==> src/rtl/id_ex_stage.sv <==
// ID/EX pipeline stage: registers the decoded instruction, resolves operand
// forwarding from EX/MEM and MEM/WB, selects register or immediate for the
// second ALU operand, and detects load-use hazards that stall decode.
module id_ex_stage #(
  parameter int width    = 32,
  parameter int regAddrW = 5
) (
  input  logic                clk,
  input  logic                reset,
  input  logic                idValid,
  input  logic [regAddrW-1:0] idRs1Addr,
  input  logic [regAddrW-1:0] idRs2Addr,
  input  logic [width-1:0]    idRs1Data,
  input  logic [width-1:0]    idRs2Data,
  input  logic [width-1:0]    idImm,
  input  logic                idAluSrc,
  input  logic [3:0]          idFunc,
  input  logic [2:0]          idAluOp,
  input  logic [regAddrW-1:0] idRd,
  input  logic                idRegWrite,
  input  logic                idMemRead,
  input  logic [regAddrW-1:0] exMemRd,
  input  logic [regAddrW-1:0] memWbRd,
  input  logic                exMemRegWrite,
  input  logic                memWbRegWrite,
  input  logic [width-1:0]    exMemResult,
  input  logic [width-1:0]    memWbResult,
  input  logic                flush,
  output logic                stallId,
  output logic [width-1:0]    dataA,
  output logic [width-1:0]    dataB,
  output logic [3:0]          func,
  output logic [2:0]          aluOp,
  output logic [regAddrW-1:0] exRd,
  output logic                exRegWrite,
  output logic                exMemRead,
  output logic                exValid,
  output logic [width-1:0]    exStoreData
);

  // All pipeline fields travel together; an all-zero value is a bubble.
  typedef struct packed {
    logic                valid;
    logic [regAddrW-1:0] rs1_addr;
    logic [regAddrW-1:0] rs2_addr;
    logic [width-1:0]    rs1_data;
    logic [width-1:0]    rs2_data;
    logic [width-1:0]    imm;
    logic                alu_src;
    logic [3:0]          func;
    logic [2:0]          alu_op;
    logic [regAddrW-1:0] rd;
    logic                reg_write;
    logic                mem_read;
  } id_ex_t;

  id_ex_t ex_d, ex_q;
  logic   rs_match;
  logic [width-1:0] fwd_a, fwd_b;

  // Load-use hazard: the load in EX cannot forward yet, so decode waits one cycle.
  // A flushed decode instruction is killed anyway and never needs the stall.
  always_comb begin
    rs_match = (ex_q.rd == idRs1Addr) || (ex_q.rd == idRs2Addr);
    stallId  = ex_q.valid && ex_q.mem_read && (ex_q.rd != '0) && idValid &&
               rs_match && !flush;
  end

  // Next-state: bubble on flush, stall or empty decode; otherwise capture decode.
  always_comb begin
    // NOTE: default assigned first so every path drives ex_d and no latch is inferred.
    ex_d = '0;
    if (!(flush || stallId || !idValid)) begin
      ex_d.valid     = 1'b1;
      ex_d.rs1_addr  = idRs1Addr;
      ex_d.rs2_addr  = idRs2Addr;
      ex_d.rs1_data  = idRs1Data;
      ex_d.rs2_data  = idRs2Data;
      ex_d.imm       = idImm;
      ex_d.alu_src   = idAluSrc;
      ex_d.func      = idFunc;
      ex_d.alu_op    = idAluOp;
      ex_d.rd        = idRd;
      ex_d.reg_write = idRegWrite;
      ex_d.mem_read  = idMemRead;
    end
  end

  // Pipeline register with synchronous reset to an all-zero bubble.
  always_ff @(posedge clk) begin
    // NOTE: non-blocking assignment keeps the register update order-independent.
    if (reset) ex_q <= '0;
    else       ex_q <= ex_d;
  end

  // Operand forwarding: EX/MEM beats MEM/WB, and x0 is never forwarded.
  function automatic logic [width-1:0] forward(input logic [regAddrW-1:0] addr,
                                               input logic [width-1:0]    reg_data);
    if (exMemRegWrite && (exMemRd != '0) && (exMemRd == addr))
      return exMemResult;
    else if (memWbRegWrite && (memWbRd != '0) && (memWbRd == addr))
      return memWbResult;
    else
      return reg_data;
  endfunction

  // ALU operands and store data, combinational from the register and forwarding inputs.
  always_comb begin
    fwd_a       = forward(ex_q.rs1_addr, ex_q.rs1_data);
    fwd_b       = forward(ex_q.rs2_addr, ex_q.rs2_data);
    dataA       = fwd_a;
    dataB       = ex_q.alu_src ? ex_q.imm : fwd_b;
    exStoreData = fwd_b;
  end

  assign func       = ex_q.func;
  assign aluOp      = ex_q.alu_op;
  assign exRd       = ex_q.rd;
  assign exRegWrite = ex_q.reg_write;
  assign exMemRead  = ex_q.mem_read;
  assign exValid    = ex_q.valid;

endmodule

==> config.mk <==
export PLATFORM = asap7
export DESIGN_NAME = id_ex_stage
export DESIGN_NICKNAME = d
export VERILOG_FILES = /design/src/rtl/id_ex_stage.sv
export SDC_FILE = /design/constraint.sdc
export NUM_CORES = 1
export LEC_CHECK = 0
export BUFFER_PORTS_ARGS = -buffer_cell BUFx2_ASAP7_75t_R
export CAP_MARGIN = 20
export CORE_ASPECT_RATIO = 1.4
export CORE_UTILIZATION = 50
export CORNER = WC
export CTS_CLUSTER_DIAMETER = 40
export DETAILED_ROUTE_END_ITERATION = 12
export MAX_ROUTING_LAYER = M5
export PLACE_DENSITY = 0.81
export SLEW_MARGIN = 25
export SYNTH_ARGS = -nofsm -noshare
export SYNTH_HDL_FRONTEND = slang
export SYNTH_SLANG_ARGS = --single-unit
==> constraint.sdc <==
# times in ps, capacitances in fF
create_clock -name clk -period 490 [get_ports clk]
set_clock_uncertainty 5 [all_clocks]
set_input_delay 24.5 -clock clk [delete_from_list [all_inputs] [get_ports clk]]
set_output_delay 24.5 -clock clk [all_outputs]
set_load 3 [all_outputs]
==> asap7_excerpts/config.mk <==
# Some lines of asap7/config.mk
# A value set with ?= is a default, which the design's own settings replace.
export DONT_USE_CELLS          = *x1p*_ASAP7* *xp*_ASAP7*
export DONT_USE_CELLS          += SDF* ICG*
export IO_PLACER_H             ?= M4
export IO_PLACER_V             ?= M5
export PLACE_DENSITY ?= 0.60
export MIN_ROUTING_LAYER       ?= M2
export MIN_CLK_ROUTING_LAYER   ?= M4
export MAX_ROUTING_LAYER       ?= M7
==> asap7_excerpts/tech.lef <==
# Some lines of asap7/lef/asap7_tech_1x_201209.lef
LAYER M2
  TYPE ROUTING ;
  DIRECTION HORIZONTAL ;
  WIDTH 0.018 ;
  PITCH 0.045 0.036 ;
END M2
LAYER M3
  TYPE ROUTING ;
  DIRECTION VERTICAL ;
  PITCH 0.036 ;
  WIDTH 0.018 ;
END M3
LAYER M4
  TYPE ROUTING ;
  DIRECTION HORIZONTAL ;
  PITCH 0.048 ;
  WIDTH 0.024 ;
END M4
LAYER M5
  TYPE ROUTING ;
  DIRECTION VERTICAL ;
  PITCH 0.048 ;
  WIDTH 0.024 ;
END M5
LAYER M6
  TYPE ROUTING ;
  DIRECTION HORIZONTAL ;
  PITCH 0.064 ;
  WIDTH 0.032 ;
END M6
LAYER M7
  TYPE ROUTING ;
  DIRECTION VERTICAL ;
  PITCH 0.064 ;
  WIDTH 0.032 ;
  TYPE ROUTING ;
  DIRECTION VERTICAL ;
END M7
# Some lines of asap7/lef/asap7sc7p5t_28_R_1x_220121a.lef
SITE asap7sc7p5t
  CLASS CORE ;
  SIZE 0.054 BY 0.270 ;
END asap7sc7p5t
==> asap7_excerpts/setRC.tcl <==
# Some lines of asap7/setRC.tcl
# kohm/um and fF/um, for estimates until the routed wires are extracted.
set_layer_rc -layer M2 -resistance 4.62311E-02 -capacitance 1.84542E-01
set_layer_rc -layer M3 -resistance 3.63251E-02 -capacitance 1.53955E-01
set_layer_rc -layer M4 -resistance 2.03083E-02 -capacitance 1.89434E-01
set_layer_rc -layer M5 -resistance 1.93005E-02 -capacitance 1.71593E-01
set_layer_rc -layer M6 -resistance 1.18619E-02 -capacitance 1.76146E-01
set_layer_rc -layer M7 -resistance 1.25311E-02 -capacitance 1.47030E-01
set_wire_rc -signal -resistance 3.23151E-02 -capacitance 1.73323E-01
set_wire_rc -clock -resistance 5.13971E-02 -capacitance 1.44549E-01
==> asap7_excerpts/cells.lib <==
/* An excerpt, not the whole library; the values are those that the flow read. Cells: for some kinds
   of gate, the type with the most instances after synthesis of the first run. Some cells of the
   worst setup path after layout of the first run are included. Some of that path's arcs have their
   delay table, with only the index points near the path's slews and loads. Of an arc's conditions,
   only those that set its delay on the path are kept. All files have the units and conditions of
   the first. Other cells, attributes and tables are omitted. */
/* asap7/lib/NLDM/asap7sc7p5t_AO_RVT_SS_nldm_211120.lib.gz */
library (asap7sc7p5t_AO_RVT_SS_nldm_211120) {
  delay_model : table_lookup;
  capacitive_load_unit (1,ff);
  leakage_power_unit : "1pW";
  time_unit : "1ps";
  voltage_unit : "1V";
  input_threshold_pct_fall : 50;
  input_threshold_pct_rise : 50;
  nom_temperature : 100;
  nom_voltage : 0.63;
  output_threshold_pct_fall : 50;
  output_threshold_pct_rise : 50;
  slew_lower_threshold_pct_fall : 10;
  slew_lower_threshold_pct_rise : 10;
  slew_upper_threshold_pct_fall : 90;
  slew_upper_threshold_pct_rise : 90;
  operating_conditions (PVT_0P63V_100C) {
    process : 1;
    temperature : 100;
    voltage : 0.63;
  }
  cell (AO21x1_ASAP7_75t_R) {
    area : 0.08748;
    leakage_power () {
      value : 1595.57;
    }
    pin (Y) {
      direction : output;
      function : "(A1 * A2) + (B)";
    }
    pin (A1) {
      direction : input;
      capacitance : 0.514506;
      rise_capacitance : 0.514506;
      fall_capacitance : 0.50706;
    }
    pin (A2) {
      direction : input;
      capacitance : 0.528252;
      rise_capacitance : 0.528014;
      fall_capacitance : 0.528252;
    }
    pin (B) {
      direction : input;
      capacitance : 0.529141;
      rise_capacitance : 0.525341;
      fall_capacitance : 0.529141;
    }
  }
}
/* asap7/lib/NLDM/asap7sc7p5t_INVBUF_RVT_SS_nldm_220122.lib.gz */
library (asap7sc7p5t_INVBUF_RVT_SS_nldm_211120) {
  lu_table_template (delay_template_7x7_x1) {
    variable_1 : input_net_transition;
    variable_2 : total_output_net_capacitance;
  }
  cell (BUFx6f_ASAP7_75t_R) {
    area : 0.1458;
    pin (Y) {
      direction : output;
      function : "A";
      timing () {
        related_pin : "A";
        timing_sense : positive_unate;
        timing_type : combinational;
        cell_fall (delay_template_7x7_x1) {
          index_1 ("5, 10, 20, 40, 80, 160");
          index_2 ("2.88, 5.76, 11.52, 23.04");
          values ( \
            "23.4347, 26.8166, 32.4494, 42.4492", \
            "25.3251, 28.6431, 34.2268, 44.2316", \
            "28.8082, 32.1925, 37.8381, 47.8333", \
            "35.6888, 39.0962, 44.7122, 54.6717", \
            "45.8207, 49.4843, 55.4354, 65.6246", \
            "59.1864, 63.2342, 69.599, 80.1976" \
          );
        }
      }
    }
    pin (A) {
      direction : input;
      capacitance : 1.11924;
      rise_capacitance : 1.11924;
      fall_capacitance : 1.11802;
    }
  }
  cell (INVx1_ASAP7_75t_R) {
    area : 0.04374;
    leakage_power () {
      value : 707.158;
    }
    pin (Y) {
      direction : output;
      function : "!A";
    }
    pin (A) {
      direction : input;
      capacitance : 0.578766;
      rise_capacitance : 0.578766;
      fall_capacitance : 0.578112;
    }
  }
}
/* asap7/lib/NLDM/asap7sc7p5t_SEQ_RVT_SS_nldm_220123.lib */
library (asap7sc7p5t_SEQ_RVT_SS_nldm_220123) {
  lu_table_template (delay_template_7x7) {
    variable_1 : input_net_transition;
    variable_2 : total_output_net_capacitance;
  }
  cell (DFFHQNx1_ASAP7_75t_R) {
    area : 0.2916;
    leakage_power () {
      value : 3148.24;
    }
    pin (QN) {
      direction : output;
      function : "IQN";
      timing () {
        related_pin : "CLK";
        timing_sense : non_unate;
        timing_type : rising_edge;
        cell_rise (delay_template_7x7) {
          index_1 ("20, 40");
          index_2 ("1.44, 2.88, 5.76");
          values ( \
            "82.0118, 94.5251, 115.641", \
            "88.81, 101.323, 122.435" \
          );
        }
      }
    }
    pin (CLK) {
      direction : input;
      capacitance : 0.446638;
      rise_capacitance : 0.446567;
      fall_capacitance : 0.446638;
    }
    pin (D) {
      direction : input;
      capacitance : 0.524726;
      rise_capacitance : 0.524726;
      fall_capacitance : 0.518657;
    }
    ff (IQN,IQNN) {
      clocked_on : "CLK";
      next_state : "!D";
    }
  }
}
/* asap7/lib/NLDM/asap7sc7p5t_SIMPLE_RVT_SS_nldm_211120.lib.gz */
library (asap7sc7p5t_SIMPLE_RVT_SS_nldm_211120) {
  lu_table_template (delay_template_7x7_x1) {
    variable_1 : input_net_transition;
    variable_2 : total_output_net_capacitance;
  }
  cell (AND2x4_ASAP7_75t_R) {
    area : 0.1458;
    leakage_power () {
      value : 4516.92;
    }
    pin (Y) {
      direction : output;
      function : "(A * B)";
    }
    pin (A) {
      direction : input;
      capacitance : 0.952813;
      rise_capacitance : 0.952813;
      fall_capacitance : 0.933266;
    }
    pin (B) {
      direction : input;
      capacitance : 0.914873;
      rise_capacitance : 0.914334;
      fall_capacitance : 0.914873;
    }
  }
  cell (OR5x2_ASAP7_75t_R) {
    area : 0.13122;
    pin (Y) {
      direction : output;
      function : "(A) + (B) + (C) + (D) + (E)";
      timing () {
        related_pin : "C";
        timing_sense : positive_unate;
        timing_type : combinational;
        cell_fall (delay_template_7x7_x1) {
          index_1 ("10, 20");
          index_2 ("2.88, 5.76");
          values ( \
            "92.3781, 104.964", \
            "94.2956, 106.916" \
          );
        }
      }
    }
    pin (A) {
      direction : input;
      capacitance : 0.482378;
      rise_capacitance : 0.482378;
      fall_capacitance : 0.475361;
    }
    pin (B) {
      direction : input;
      capacitance : 0.432073;
      rise_capacitance : 0.428502;
      fall_capacitance : 0.432073;
    }
    pin (C) {
      direction : input;
      capacitance : 0.430421;
      rise_capacitance : 0.424835;
      fall_capacitance : 0.430421;
    }
    pin (D) {
      direction : input;
      capacitance : 0.432765;
      rise_capacitance : 0.425255;
      fall_capacitance : 0.432765;
    }
    pin (E) {
      direction : input;
      capacitance : 0.470521;
      rise_capacitance : 0.460639;
      fall_capacitance : 0.470521;
    }
  }
  cell (XNOR2x2_ASAP7_75t_R) {
    area : 0.16038;
    pin (Y) {
      direction : output;
      function : "(A * B) + (!A * !B)";
      timing () {
        related_pin : "A";
        timing_sense : negative_unate;
        timing_type : combinational;
        when : "!B";
        cell_fall (delay_template_7x7_x1) {
          index_1 ("40, 80");
          index_2 ("1.44, 2.88");
          values ( \
            "62.1239, 67.681", \
            "70.9354, 76.5282" \
          );
        }
      }
    }
    pin (A) {
      direction : input;
      capacitance : 0.902191;
      rise_capacitance : 0.901377;
      fall_capacitance : 0.902191;
    }
    pin (B) {
      direction : input;
      capacitance : 0.858791;
      rise_capacitance : 0.858791;
      fall_capacitance : 0.773648;
    }
  }
}
# After elaboration in Yosys (flattened, before gate mapping)
# Index checks and enable logic that the tools add are counted.
# W data, S select, Z words.
[word_totals]
ff_bits = 122
latchBits = 0
ramBits = 0
mem_bits_ro = 0
out_inout_bits = 112
mem_count = 0
[op_classes]
add_sub_neg = 0
n_mul = 0
div_mod_pow = 0
magnitude_cmp = 0
n_eq_ne = 6
n_shift = 0
muxes = 6
n_bitwise = 0
reduce_logical = 20
[ops]
columns = ["operator", "n"]
rows = [
  ["$mux W32", 5],
  ["$mux W122", 1],
  ["$eq A5 B5 Y1", 6],
  ["$reduce_bool A5 Y1", 3],
  ["$logic_and A1 B1 Y1", 11],
  ["$logic_or A1 B1 Y1", 3],
  ["$logic_not A1 Y1", 2],
  ["$reduce_or A2 Y1", 1],
]

# Longest topological paths before layout
# Gate-level depths: netlist of the first run.
[logic_depth]
word_depth = 8
mapped_depth = 7
mapped_depth_nobuf = 5

# Worst setup path after synthesis of the first run
# Ideal clock, no wire load.
[synth_timing]
kind = "register -> output"
from = "register ex_q[112] (netlist name)"
to = "output port dataB[5]"
t_arrival_ps = 448.1
t_required_ps = 460.5
setup_slack_ps = 12.4
stages_incl_launch_ff = 7
n_path_buf = 1
path_cell_list = "DFFHQNx1 XNOR2x2 OR5x1 BUFx3 OR3x1 OA31x2 AO21x1"
[synth_between]
elab_chain_cells = 5
[synth_rtl]
columns = ["element", "line_no", "rtl"]
rows = [
  ["start, declared", "57", "id_ex_t ex_d, ex_q;"],
  ["start signal, assigned", "92", "if (reset) ex_q <= '0;"],
  ["start signal, assigned", "93", "else ex_q <= ex_d;"],
  ["$eq A5 B5 Y1", "101", "else if (memWbRegWrite && (memWbRd != '0) && (memWbRd == addr))"],
  ["$logic_and A1 B1 Y1", "101", ""],
  ["$mux W32", "101", ""],
  ["$mux W32 (*)", "99", "if (exMemRegWrite && (exMemRd != '0) && (exMemRd == addr))"],
  ["net exStoreData[5]", "38", "output logic [width-1:0] exStoreData"],
  ["$mux W32 (*)", "112", "dataB = ex_q.alu_src ? ex_q.imm : fwd_b;"],
  ["end, declared", "31", "output logic [width-1:0] dataB,"],
]
# The timed path passes the listed nets; every way through them passes the cells marked *.

# Worst setup path in the final report of the first run
[layout_timing]
from = "register ex_q[115] (netlist name)"
to = "output port dataB[26]"
[layout_between]
elab_chain_cells = 5
[layout_rtl]
columns = ["element", "line_no"]
rows = [
  ["$eq A5 B5 Y1", "101"],
  ["$logic_and A1 B1 Y1", "101"],
  ["$mux W32", "101"],
  ["$mux W32 (*)", "99"],
  ["$mux W32 (*)", "112"],
]
# Every way passes the cells marked *; elsewhere a longest branch is shown, timed or not.

# Cells and area after synthesis of the first run, for the excerpt's cell types
[synth_cells_by_type]
columns = ["lib_cell", "n", "total_area_um2"]
rows = [
  ["DFFHQNx1", 122, 35.575],
  ["INVx1", 112, 4.899],
  ["AND2x4", 79, 11.518],
  ["AO21x1", 64, 5.599],
  ["XNOR2x2", 24, 3.849],
  ["types not in the excerpt (20)", 372, 41.495],
  ["total", 773, 102.935],
]

# Slew, load and delay along the final worst setup path of the first run
# Loads are pin plus wire capacitance. Wire resistance can move a delay away from a plain table lookup.
[layout_path_start]
kind = "register -> output"
launch_clk_at_ps = 126.5
[layout_arcs]
columns = ["lib_cell", "pins", "edge_in_out", "wire_delay_in_ps", "input_transition_ps", "load_fF", "arc_delay_ps"]
rows = [
  ["DFFHQNx1", "CLK to QN", "rise to rise", 0.0, 23.4, 3.07, 97.0],
  ["XNOR2x2", "A to Y", "rise to fall", 0.2, 62.0, 1.49, 67.1],
  ["OR5x2", "C to Y", "fall to fall", 0.2, 19.6, 3.50, 96.8],
  ["BUFx6f", "A to Y", "fall to fall", 0.5, 45.0, 2.82, 36.8],
  ["BUFx6f", "A to Y", "fall to fall", 0.5, 13.3, 7.42, 30.9],
  ["OR3x1", "C to Y", "fall to fall", 1.7, 21.2, 0.89, 47.8],
  ["OA31x2", "B1 to Y", "fall to fall", 0.1, 21.5, 2.51, 50.6],
  ["AO21x1", "A2 to Y", "fall to fall", 0.5, 26.4, 0.61, 33.8],
  ["BUFx3", "A to Y", "fall to fall", 0.0, 14.9, 3.38, 32.4],
]
[layout_capture]
t_arrival_ps = 623.8
t_required_ps = 460.5
setup_slack_ps = -163.3

==> results_dict.tcl, run 1 <==
set metrics [dict create \
    status "finished, violations left" \
    violations "negative setup slack" \
    power_density_mw_per_mm2 4370 \
    setup_viol_count_final 182 \
    rsz0062_at_grt "yes" \
    rr_startpoint "exRd[3]$_SDFF_PP0_" \
    synth_top_area_cell "DFFHQNx1" \
    cts_tree "done" \
    r2r_slack_ps -15 \
    whs_ps 2.55 \
    ys_seq_area_share_pct 34.6 \
    cts_buffers 17 \
    initial_core_util_pct 50.8 \
    ys_seq_elements 122 \
    yosys-top-cells-area "DFFHQNx1 (35%), AND2x4 (11%), OA31x2 (6.6%)" \
    row_count 62 \
    drt-pass1-iter-count 4 \
    synthArstFlopShare_pct 0 \
    drt-total-wl_um 3990 \
    crit_fanout 8 \
    grt_remaining_overflow 0 \
    grt_pass1_wl_um 4780 \
    r2r_end "ex_q[99]$_SDFF_PP0_" \
    finalHoldViolations 0 \
    synth_nets 974 \
    wl_m3_um 2110 \
    hold_start "idRs2Addr[0]" \
    whs_path_depth 5 \
    pin_count 313 \
    maxCapViolCount 0 \
    tightest_slew_ps 115 \
    synthTopCellsByCount "DFFHQNx1 (122), INVx1 (112), AND2x4 (79), AO21x1 (64), BUFx2 (57)" \
    synth_cells 773 \
    layout-drive-gt1-share_pct 71.1 \
    antenna_cells 0 \
    drc 0 \
    core_area_um2 202 \
    area_growth_pct 63.3 \
    drv_slew 0 \
    synth_ff_type "DFFHQNx1" \
    wl_m4_um 495 \
    die_y_um 19.0 \
    path_clk_slew_ps 28 \
    cts_max_level 4 \
    die_x_um 14.1 \
    power_leakage_nw 2540 \
    yosysUniqueCellTypes 25 \
    reg2regPathDepth 8 \
    vias 10816 \
    gp_congestion 0.616 \
    fin_cells 1648 \
    start_kind "flip-flop" \
    netlist.area_leader.share_pct 34.6 \
    final.fill_count 660 \
    maxSlewHeadroom_pct 64.0 \
    hold_end "ex_q[111]$_SDFF_PP0_" \
    ant_nets 0 \
    dieArea_um2 268 \
    grt_max_degree 40 \
    track_usage_pct 18.9 \
    arrival_ps 624 \
    cts_max_path_buffers 2 \
    first_global_vias 9256 \
    avgSynthCellArea_um2 0.133 \
    io_buffer_count 312 \
    clk-insertion-delay-late_ps 131 \
    wl_m2_um 1070 \
    peakVddDrop_mv 2.33 \
    yosysMostFrequentCell "DFFHQNx1" \
    p_total_mw 0.734 \
    root_buffer "BUFx4" \
    period_minus_slack_ps 653 \
    wl_per_cell_um 2.42 \
    yosysWarningCount 1 \
    dp_slack_ps -12.0 \
    critPathKind "reg2out" \
    placedCellCount 1172 \
    fin_ws_ps -163 \
    drt_iter0_markers 175 \
    cts_sinks 122 \
    dpl.hpwl_um 2130 \
    hold_class "in2reg" \
    fmaxAchievable_mhz 1530 \
    period_share_pct 133 \
    required_ps 461 \
    crit_path_end_kind "output port" \
    fin_nets 1712 \
    syn_area_um2 103 \
    vias_per_cell 6.56 \
]
[report_power, final]
group	internal, mW	total [mW]	switching, mW
combinational	0.0938	0.164	0.0684
sequential	0.240	0.243	0.00322
clock	0.219	0.327	0.108
total	0.552	0.734	0.180
[worst max-delay path, cell delays in order (launching register included)]
cell and delay [ps]:
DFFHQNx1 97, XNOR2x2 67, OR5x2 97, BUFx6f 37, BUFx6f 31, OR3x1 48, OA31x2 51, AO21x1 34
BUFx3 32
[worst max path at each step]
stage                           end            startpoint  cells past startpoint  slack (ps)
final                     dataB[26]  ex_q[115]$_SDFF_PP0_                      8        -163
after global routing      dataB[26]  ex_q[115]$_SDFF_PP0_                      8        -177
after CTS                 dataB[24]  ex_q[114]$_SDFF_PP0_                      7        -138
after detailed placement   dataB[1]  ex_q[115]$_SDFF_PP0_                      7         -12
after global placement    dataA[30]  ex_q[116]$_SDFF_PP0_                      6          -9
after floorplan            dataB[5]  ex_q[112]$_SDFF_PP0_                      6          12
[through the flow]
step | area [um^2] | setup TNS [ps] | utilization [%]
after CTS | 152 | -11676 | 75.3
final | 168 | -14121 | 83.0
after global placement | 126 | -346 | 62.4
after floorplan | 103 | 0 | -
after detailed placement | 126 | -455 | 62.4
after global routing | 168 | -14942 | 83.0
[timing repair]
| action | in CTS | in global routing |
|---|---|---|
| pin swaps | 5 | 20 |
| setup endpoints to repair | 97 | 201 |
| setup buffers | 6 | 6 |
| cloned | 0 | 4 |
| gates resized for setup | 67 | 30 |
| hold endpoints to repair | 122 | 120 |
| hold buffers | 244 | 184 |
[placed cells by master, fill, tap and decap left out, drive strengths merged, types with 7 or more instances in the layout]
master | synthesis | routed
XNOR2 | 25 | 25
OR5 | 7 | 7
AO21 | 64 | 64
NOR2 | 35 | 35
INV | 112 | 119
OA21 | 34 | 34
AND2 | 122 | 122
AND4 | 33 | 33
BUF | 72 | 816
OA31 | 31 | 31
OR3 | 33 | 33
AOI21 | 32 | 32
XOR2 | 10 | 10
DFFHQN | 122 | 122
OA211 | 32 | 32
[layout make-up]
class	instances	area, um^2	area share (%)
inverters	112	4.90	2.91
clock inverters	7	0.627	0.373
well taps	124	3.62	2.15
multi-input cells	467	55.5	33.0
clock buffers	25	6.17	3.67
flip-flops and latches	122	35.6	21.2
repair buffers	791	61.7	36.7
[metal layers]
layer  share of wire [%]  GRT usage, %
M3                    53          31.7
M7                     0             -
M4                    12          5.52
M6                     0             -
M5                   7.8          7.35
M2                    27          25.9
[kinds of logic after synthesis]
group | Yosys count | share of synthesized area [%]
AO/OA/AOI/OAI | 194 | 22.8
XOR/XNOR | 35 | 5.47
buffers and inverters | 184 | 11.6
flip-flops | 122 | 34.6
AND/OR/NAND/NOR | 238 | 25.6
[sequential cells by signal (all words and copies together), names as in the netlist]
register / flops
ex_q: 107
exRd: 5
exMemRead: 1
exRegWrite: 1
exValid: 1
func: 4
aluOp: 3
No activity file was read; power rests on OpenSTA's default activity.
==> run 2: changes to the inputs <==
Settings changed: BUFFER_PORTS_ARGS -buffer_cell BUFx2_ASAP7_75t_R to default, DONT_BUFFER_PORTS from default to 1, GPL_ROUTABILITY_DRIVEN from default to 0, PLACE_DENSITY 0.81 to 0.68.
==> run 2 against run 1 <==
  * The run ends with negative hold slack, negative setup slack unresolved
  * Via count fell by 14%
  * Register-to-register slack improved by 9 ps
  * Sequential share of layout area up 3.3 points
  * Routed wire length fell by 15%
  * Cell count decreased by 18%
  * Count of clock-buffer cells in the layout unchanged
  * Clock power is 3% lower
  * Design area shrank 14%
  * Non-clock buffer count shrank 303
  * Global-route usage shrank 2.3 points
  * Setup slack improved by 41 ps
  * Critical path depth shrank 2
  * Highest routed layer unchanged
==> results_dict.tcl, run 2 (synthesis gave the netlist of run 1 again) <==
set metrics [dict create \
    status "finished, violations left" \
    violations "negative hold slack, negative setup slack" \
    clockPowerShare_pct 46.2 \
    wl_per_cell_um 2.52 \
    area_growth_pct 41.1 \
    vias 9300 \
    fin_ws_ps -122 \
    dp_slack_ps 8.61 \
    vias_per_cell 6.90 \
    whs_ps -20.4 \
    grt_remaining_overflow 0 \
    die_x_um 14.1 \
    tns_ps -10081 \
    largest_reg_flops 107 \
    rsz0062_at_grt "yes" \
    power_density_mw_per_mm2 4700 \
    drt-total-wl_um 3400 \
    placedCellCount 887 \
    fmaxAchievable_mhz 1630 \
    path_clk_slew_ps 23 \
    peakVddDrop_mv 2.67 \
    switchingPower_mw 0.161 \
    period_share_pct 125 \
    cts_max_level 4 \
    crit_chain "XNOR2x2 > OR5x2 > BUFx6f > OR3x1 > OA31x2 > AO21x2" \
    start_kind "flip-flop" \
    first_global_vias 7852 \
    arrival_ps 582 \
    final_cell_mix "BUFx2 (427), DFFHQNx1 (121), INVx1 (112), AND2x4 (80), AND2x2 (42)" \
    ant_nets 0 \
    hold_class "in2reg" \
    r2r_slack_ps -7 \
    cts_buffers 17 \
    rr_startpoint "exRd[4]$_SDFF_PP0_" \
    multi_input_area_um2 56.6 \
    setup_viol_count_final 135 \
    drc 0 \
    final_util_pct 71.8 \
    initial_core_util_pct 50.8 \
    dpl.hpwl_um 2070 \
    seqPwrFrac_pct 35.5 \
    hold_start "idImm[14]" \
    largest-register "ex_q" \
    root_buffer "BUFx4" \
    fin_cells 1348 \
    drt-pass1-iter-count 4 \
    crit_fanout 10 \
    p_int_mw 0.520 \
    tightest_slew_ps 169 \
    grt_pass1_wl_um 4170 \
    required_ps 461 \
    layout-drive-gt1-share_pct 66.6 \
    fin_nets 1412 \
    finalHoldViolations 87 \
    antenna_cells 0 \
    swShare_pct 23.6 \
    clk-insertion-delay-late_ps 124 \
    startpoint "ex_q[112]$_SDFF_PP0_" \
    io_buffer_count 0 \
    cts_max_path_buffers 2 \
    dieArea_um2 268 \
    track_usage_pct 16.6 \
    critPathKind "reg2out" \
    core_area_um2 202 \
    layout_commonest_cell "BUFx2" \
    cts_tree "done" \
    die_y_um 19.0 \
    combPwrFrac_pct 18.3 \
    period_minus_slack_ps 612 \
    cts_sinks 122 \
    final.fill_count 757 \
    drt_iter0_markers 165 \
    grt_max_degree 61 \
    cp_slowest_cell "OR5x2" \
    crit_path_end_kind "output port" \
    cpPeakStageDelay_ps 117 \
    power_leakage_nw 2140 \
    drv_slew 0 \
    maxCapViolCount 0 \
    maxSlewHeadroom_pct 47.2 \
    pin_count 313 \
    seqCellArea_um2 35.6 \
    row_count 62 \
]
## run 2: changes by cell type in the layout (fill, tap and decap cells not counted), sizes merged
cell / change
OR2: +3
BUF: -303
## run 2: layout make-up
type	instances	area share [%]
Timing Repair Buffer	488	26.1
Clock buffer	25	4.12
Multi-Input combinational cell	470	38.9
Clock inverter	7	0.452
Inverter	112	3.37
Tap cell	124	2.49
Sequential cell	122	24.5
## run 2: final timing paths
path                                        endpoint  cells after the start
worst min-delay path             ex_q[29]$_SDFF_PP0_                      4
worst min register to register    exValid$_SDFF_PP0_                      5
worst max-delay path                        dataB[8]                      6
worst max register to register  ex_q[120]$_SDFF_PP0_                      7
## run 2: worst max-delay path: cells and delay by family, from the launching register on
kind            cells  cell delay (ps)
compound gates      2               97
xor+xnor            1               60
buf+inv             1               48
flops               1               85
simple gates        2              165
## run 2: stage by stage
| stage | instance area [um^2] | total power, mW |
|---|---|---|
| 2_1_floorplan | 103 | 0.317 |
| 3_3_place_gp | 105 | 0.322 |
| 3_5_place_dp | 105 | 0.323 |
| 4_1_cts | 126 | 0.656 |
| 5_1_grt | 145 | 0.696 |
| 6_report | 145 | 0.684 |
## run 2: power by group through the flow
stage | combinational [mW] | clock [mW] | sequential [mW]
2_1_floorplan | 0.0668 | 0 | 0.250
3_3_place_gp | 0.0722 | 0 | 0.250
3_5_place_dp | 0.0730 | 0 | 0.250
4_1_cts | 0.0958 | 0.317 | 0.243
5_1_grt | 0.128 | 0.324 | 0.243
6_report | 0.125 | 0.316 | 0.243
## run 2: repair_timing
item / in CTS / in global routing
hold buffers: 186 / 225
cloned: 0 / 6
pin swaps: 8 / 32
endpoints found under the setup margin: 97 / 148
resized for setup: 49 / 50
setup buffers: 2 / 11
endpoints found under the hold margin: 122 / 118
## run 2: per-layer routing
metal  vias up  wire, um  global-route usage [%]
M7           -         0                       -
M4         228       437                    5.76
M1        3410         -                       -
M2        4770       954                    23.0
M6           0         0                       -
M3         892      1780                    26.7
M5           0       224                    6.85
==> run 3: changes to the inputs <==
Settings changed: PLACE_DENSITY 0.68 to 0.78.
==> run 3 against run 2 <==
  * The run still ends with negative hold slack, negative setup slack unresolved
  * Hold slack got worse by 0.38 ps
  * Die area unchanged
  * Via count decreased by 0.43%
  * Setup slack got worse by 15 ps
  * Design area decreased by 2.2%
  * Count of clock-buffer cells in the layout decreased by 2
  * Combinational power about the same
  * First-iteration DRC count increased by 37%
  * Global-route usage increased by 0.088 points
  * Core utilization decreased by 1.6 points
==> results_dict.tcl, run 3 (synthesis gave the netlist of run 1 again) <==
set metrics [dict create \
    pin_count 313 \
    placedCellCount 885 \
    vias_per_cell 6.92 \
    row_count 62 \
    seqCellArea_um2 35.6 \
    drt-pass1-iter-count 4 \
    ant_nets 0 \
    peakVddDrop_mv 2.57 \
    crit_fanout 32 \
    path_clk_slew_ps 22 \
    cts_sinks 122 \
    rsz0062_at_grt "yes" \
    finalHoldViolations 87 \
    maxSlewHeadroom_pct 40.3 \
    root_buffer "BUFx4" \
    power_leakage_nw 2040 \
    fmaxAchievable_mhz 1590 \
    final.fill_count 765 \
    setup_viol_count_final 125 \
    grt_remaining_overflow 0 \
    place_area_um2 105 \
    die_y_um 19.0 \
    initial_core_util_pct 50.8 \
    largest-register "ex_q" \
    largest_reg_flops 107 \
    final_cell_mix "BUFx2 (453), DFFHQNx1 (121), INVx1 (112), AND2x4 (80), AO21x1 (63)" \
    critPathKind "reg2out" \
    cts_tree "done" \
    multi_input_area_um2 55.5 \
    die_x_um 14.1 \
    cts_max_level 4 \
    tightest_slew_ps 191 \
    antenna_cells 0 \
    required_ps 461 \
    vias 9260 \
    layout_commonest_cell "BUFx2" \
    status "finished, violations left" \
    io_buffer_count 0 \
    dieArea_um2 268 \
    power_density_mw_per_mm2 4400 \
    grt_max_degree 35 \
    hold_class "in2reg" \
    drv_slew 0 \
    crit_path_end_kind "output port" \
    period_minus_slack_ps 627 \
    area_growth_pct 38.0 \
    fin_ws_ps -137 \
    grt_pass1_wl_um 4160 \
    violations "negative hold slack, negative setup slack" \
    period_share_pct 128 \
    cts_max_path_buffers 2 \
    clk-insertion-delay-late_ps 123 \
    fin_cells 1339 \
    drc 0 \
    arrival_ps 598 \
    core_area_um2 202 \
    layout-drive-gt1-share_pct 63.6 \
    maxCapViolCount 0 \
    whs_ps -20.8 \
    fin_nets 1404 \
    drt_iter0_markers 226 \
    track_usage_pct 16.7 \
    first_global_vias 7661 \
    start_kind "flip-flop" \
    dpl.hpwl_um 2040 \
    drt-total-wl_um 3460 \
    cts_buffers 17 \
    wl_per_cell_um 2.59 \
    fin_area_um2 142 \
]
[run 3: changes by cell type in the layout (fill, tap and decap cells not counted), sizes merged]
cell  delta
OR2      -3
BUF      -7
INV      +1
[run 3: repair_timing]
action,CTS,global route
pin swaps,1,8
endpoints found under the setup margin,97,115
endpoints found under the hold margin,122,103
resized for setup,6,14
cloned,0,1
hold buffers,186,224
setup buffers,2,11
[run 3: worst max-delay path: stages (launching register included)]
cell and delay, ps:
DFFHQNx1 103, XNOR2x2 67, OR5x1 80, BUFx6f 55, OR3x1 59, OA31x2 50, AO21x1 48
[run 3: per-stage QoR]
step / setup WS (ps) / power, mW / TNS, ps / util [%]
2_1_floorplan: 12.4 / 0.317 / 0 / -
3_3_place_gp: 12.6 / 0.323 / 0 / 51.9
3_5_place_dp: 11.0 / 0.323 / 0 / 51.9
4_1_cts: -119 / 0.594 / -10201 / 61.3
5_1_grt: -147 / 0.636 / -12850 / 70.1
6_report: -137 / 0.625 / -11311 / 70.1
[run 3: per-layer routing]
| metal | vias up | wire, um | share of wire (%) | global-route usage (%) |
|---|---|---|---|---|
| M7 | - | 0 | 0 | - |
| M6 | 0 | 0 | 0 | - |
| M5 | 0 | 240 | 6.9 | 6.35 |
| M4 | 242 | 486 | 14 | 6.54 |
| M3 | 947 | 1790 | 52 | 26.9 |
| M2 | 4682 | 945 | 27 | 22.9 |
| M1 | 3389 | - | - | - |
[run 3: power by group]
| part | internal, mW | total (mW) | switching, mW |
|---|---|---|---|
| clock network | 0.158 | 0.258 | 0.101 |
| registers | 0.240 | 0.243 | 0.00286 |
| logic | 0.0674 | 0.124 | 0.0546 |
[run 3: worst paths after layout]
| check | start | end | slack, ps | cells past startpoint |
|---|---|---|---|---|
| setup / recovery | ex_q[111]$_SDFF_PP0_ | dataB[15] | -137 | 6 |
| hold / removal | idImm[29] | ex_q[44]$_SDFF_PP0_ | -21 | 4 |
| setup reg to reg | exRd[0]$_SDFF_PP0_ | ex_q[39]$_SDFF_PP0_ | -24 | 8 |
| hold reg to reg | exMemRead$_SDFF_PP0_ | exValid$_SDFF_PP0_ | 232 | 5 |
[run 3: cell type report]
class,count,area share [%]
Timing Repair Buffer,483,26.2
Clock buffer,23,3.21
Multi-Input combinational cell,467,39.1
Sequential cell,122,25.1
Inverter,112,3.45
Tap cell,124,2.55
Clock inverter,8,0.472
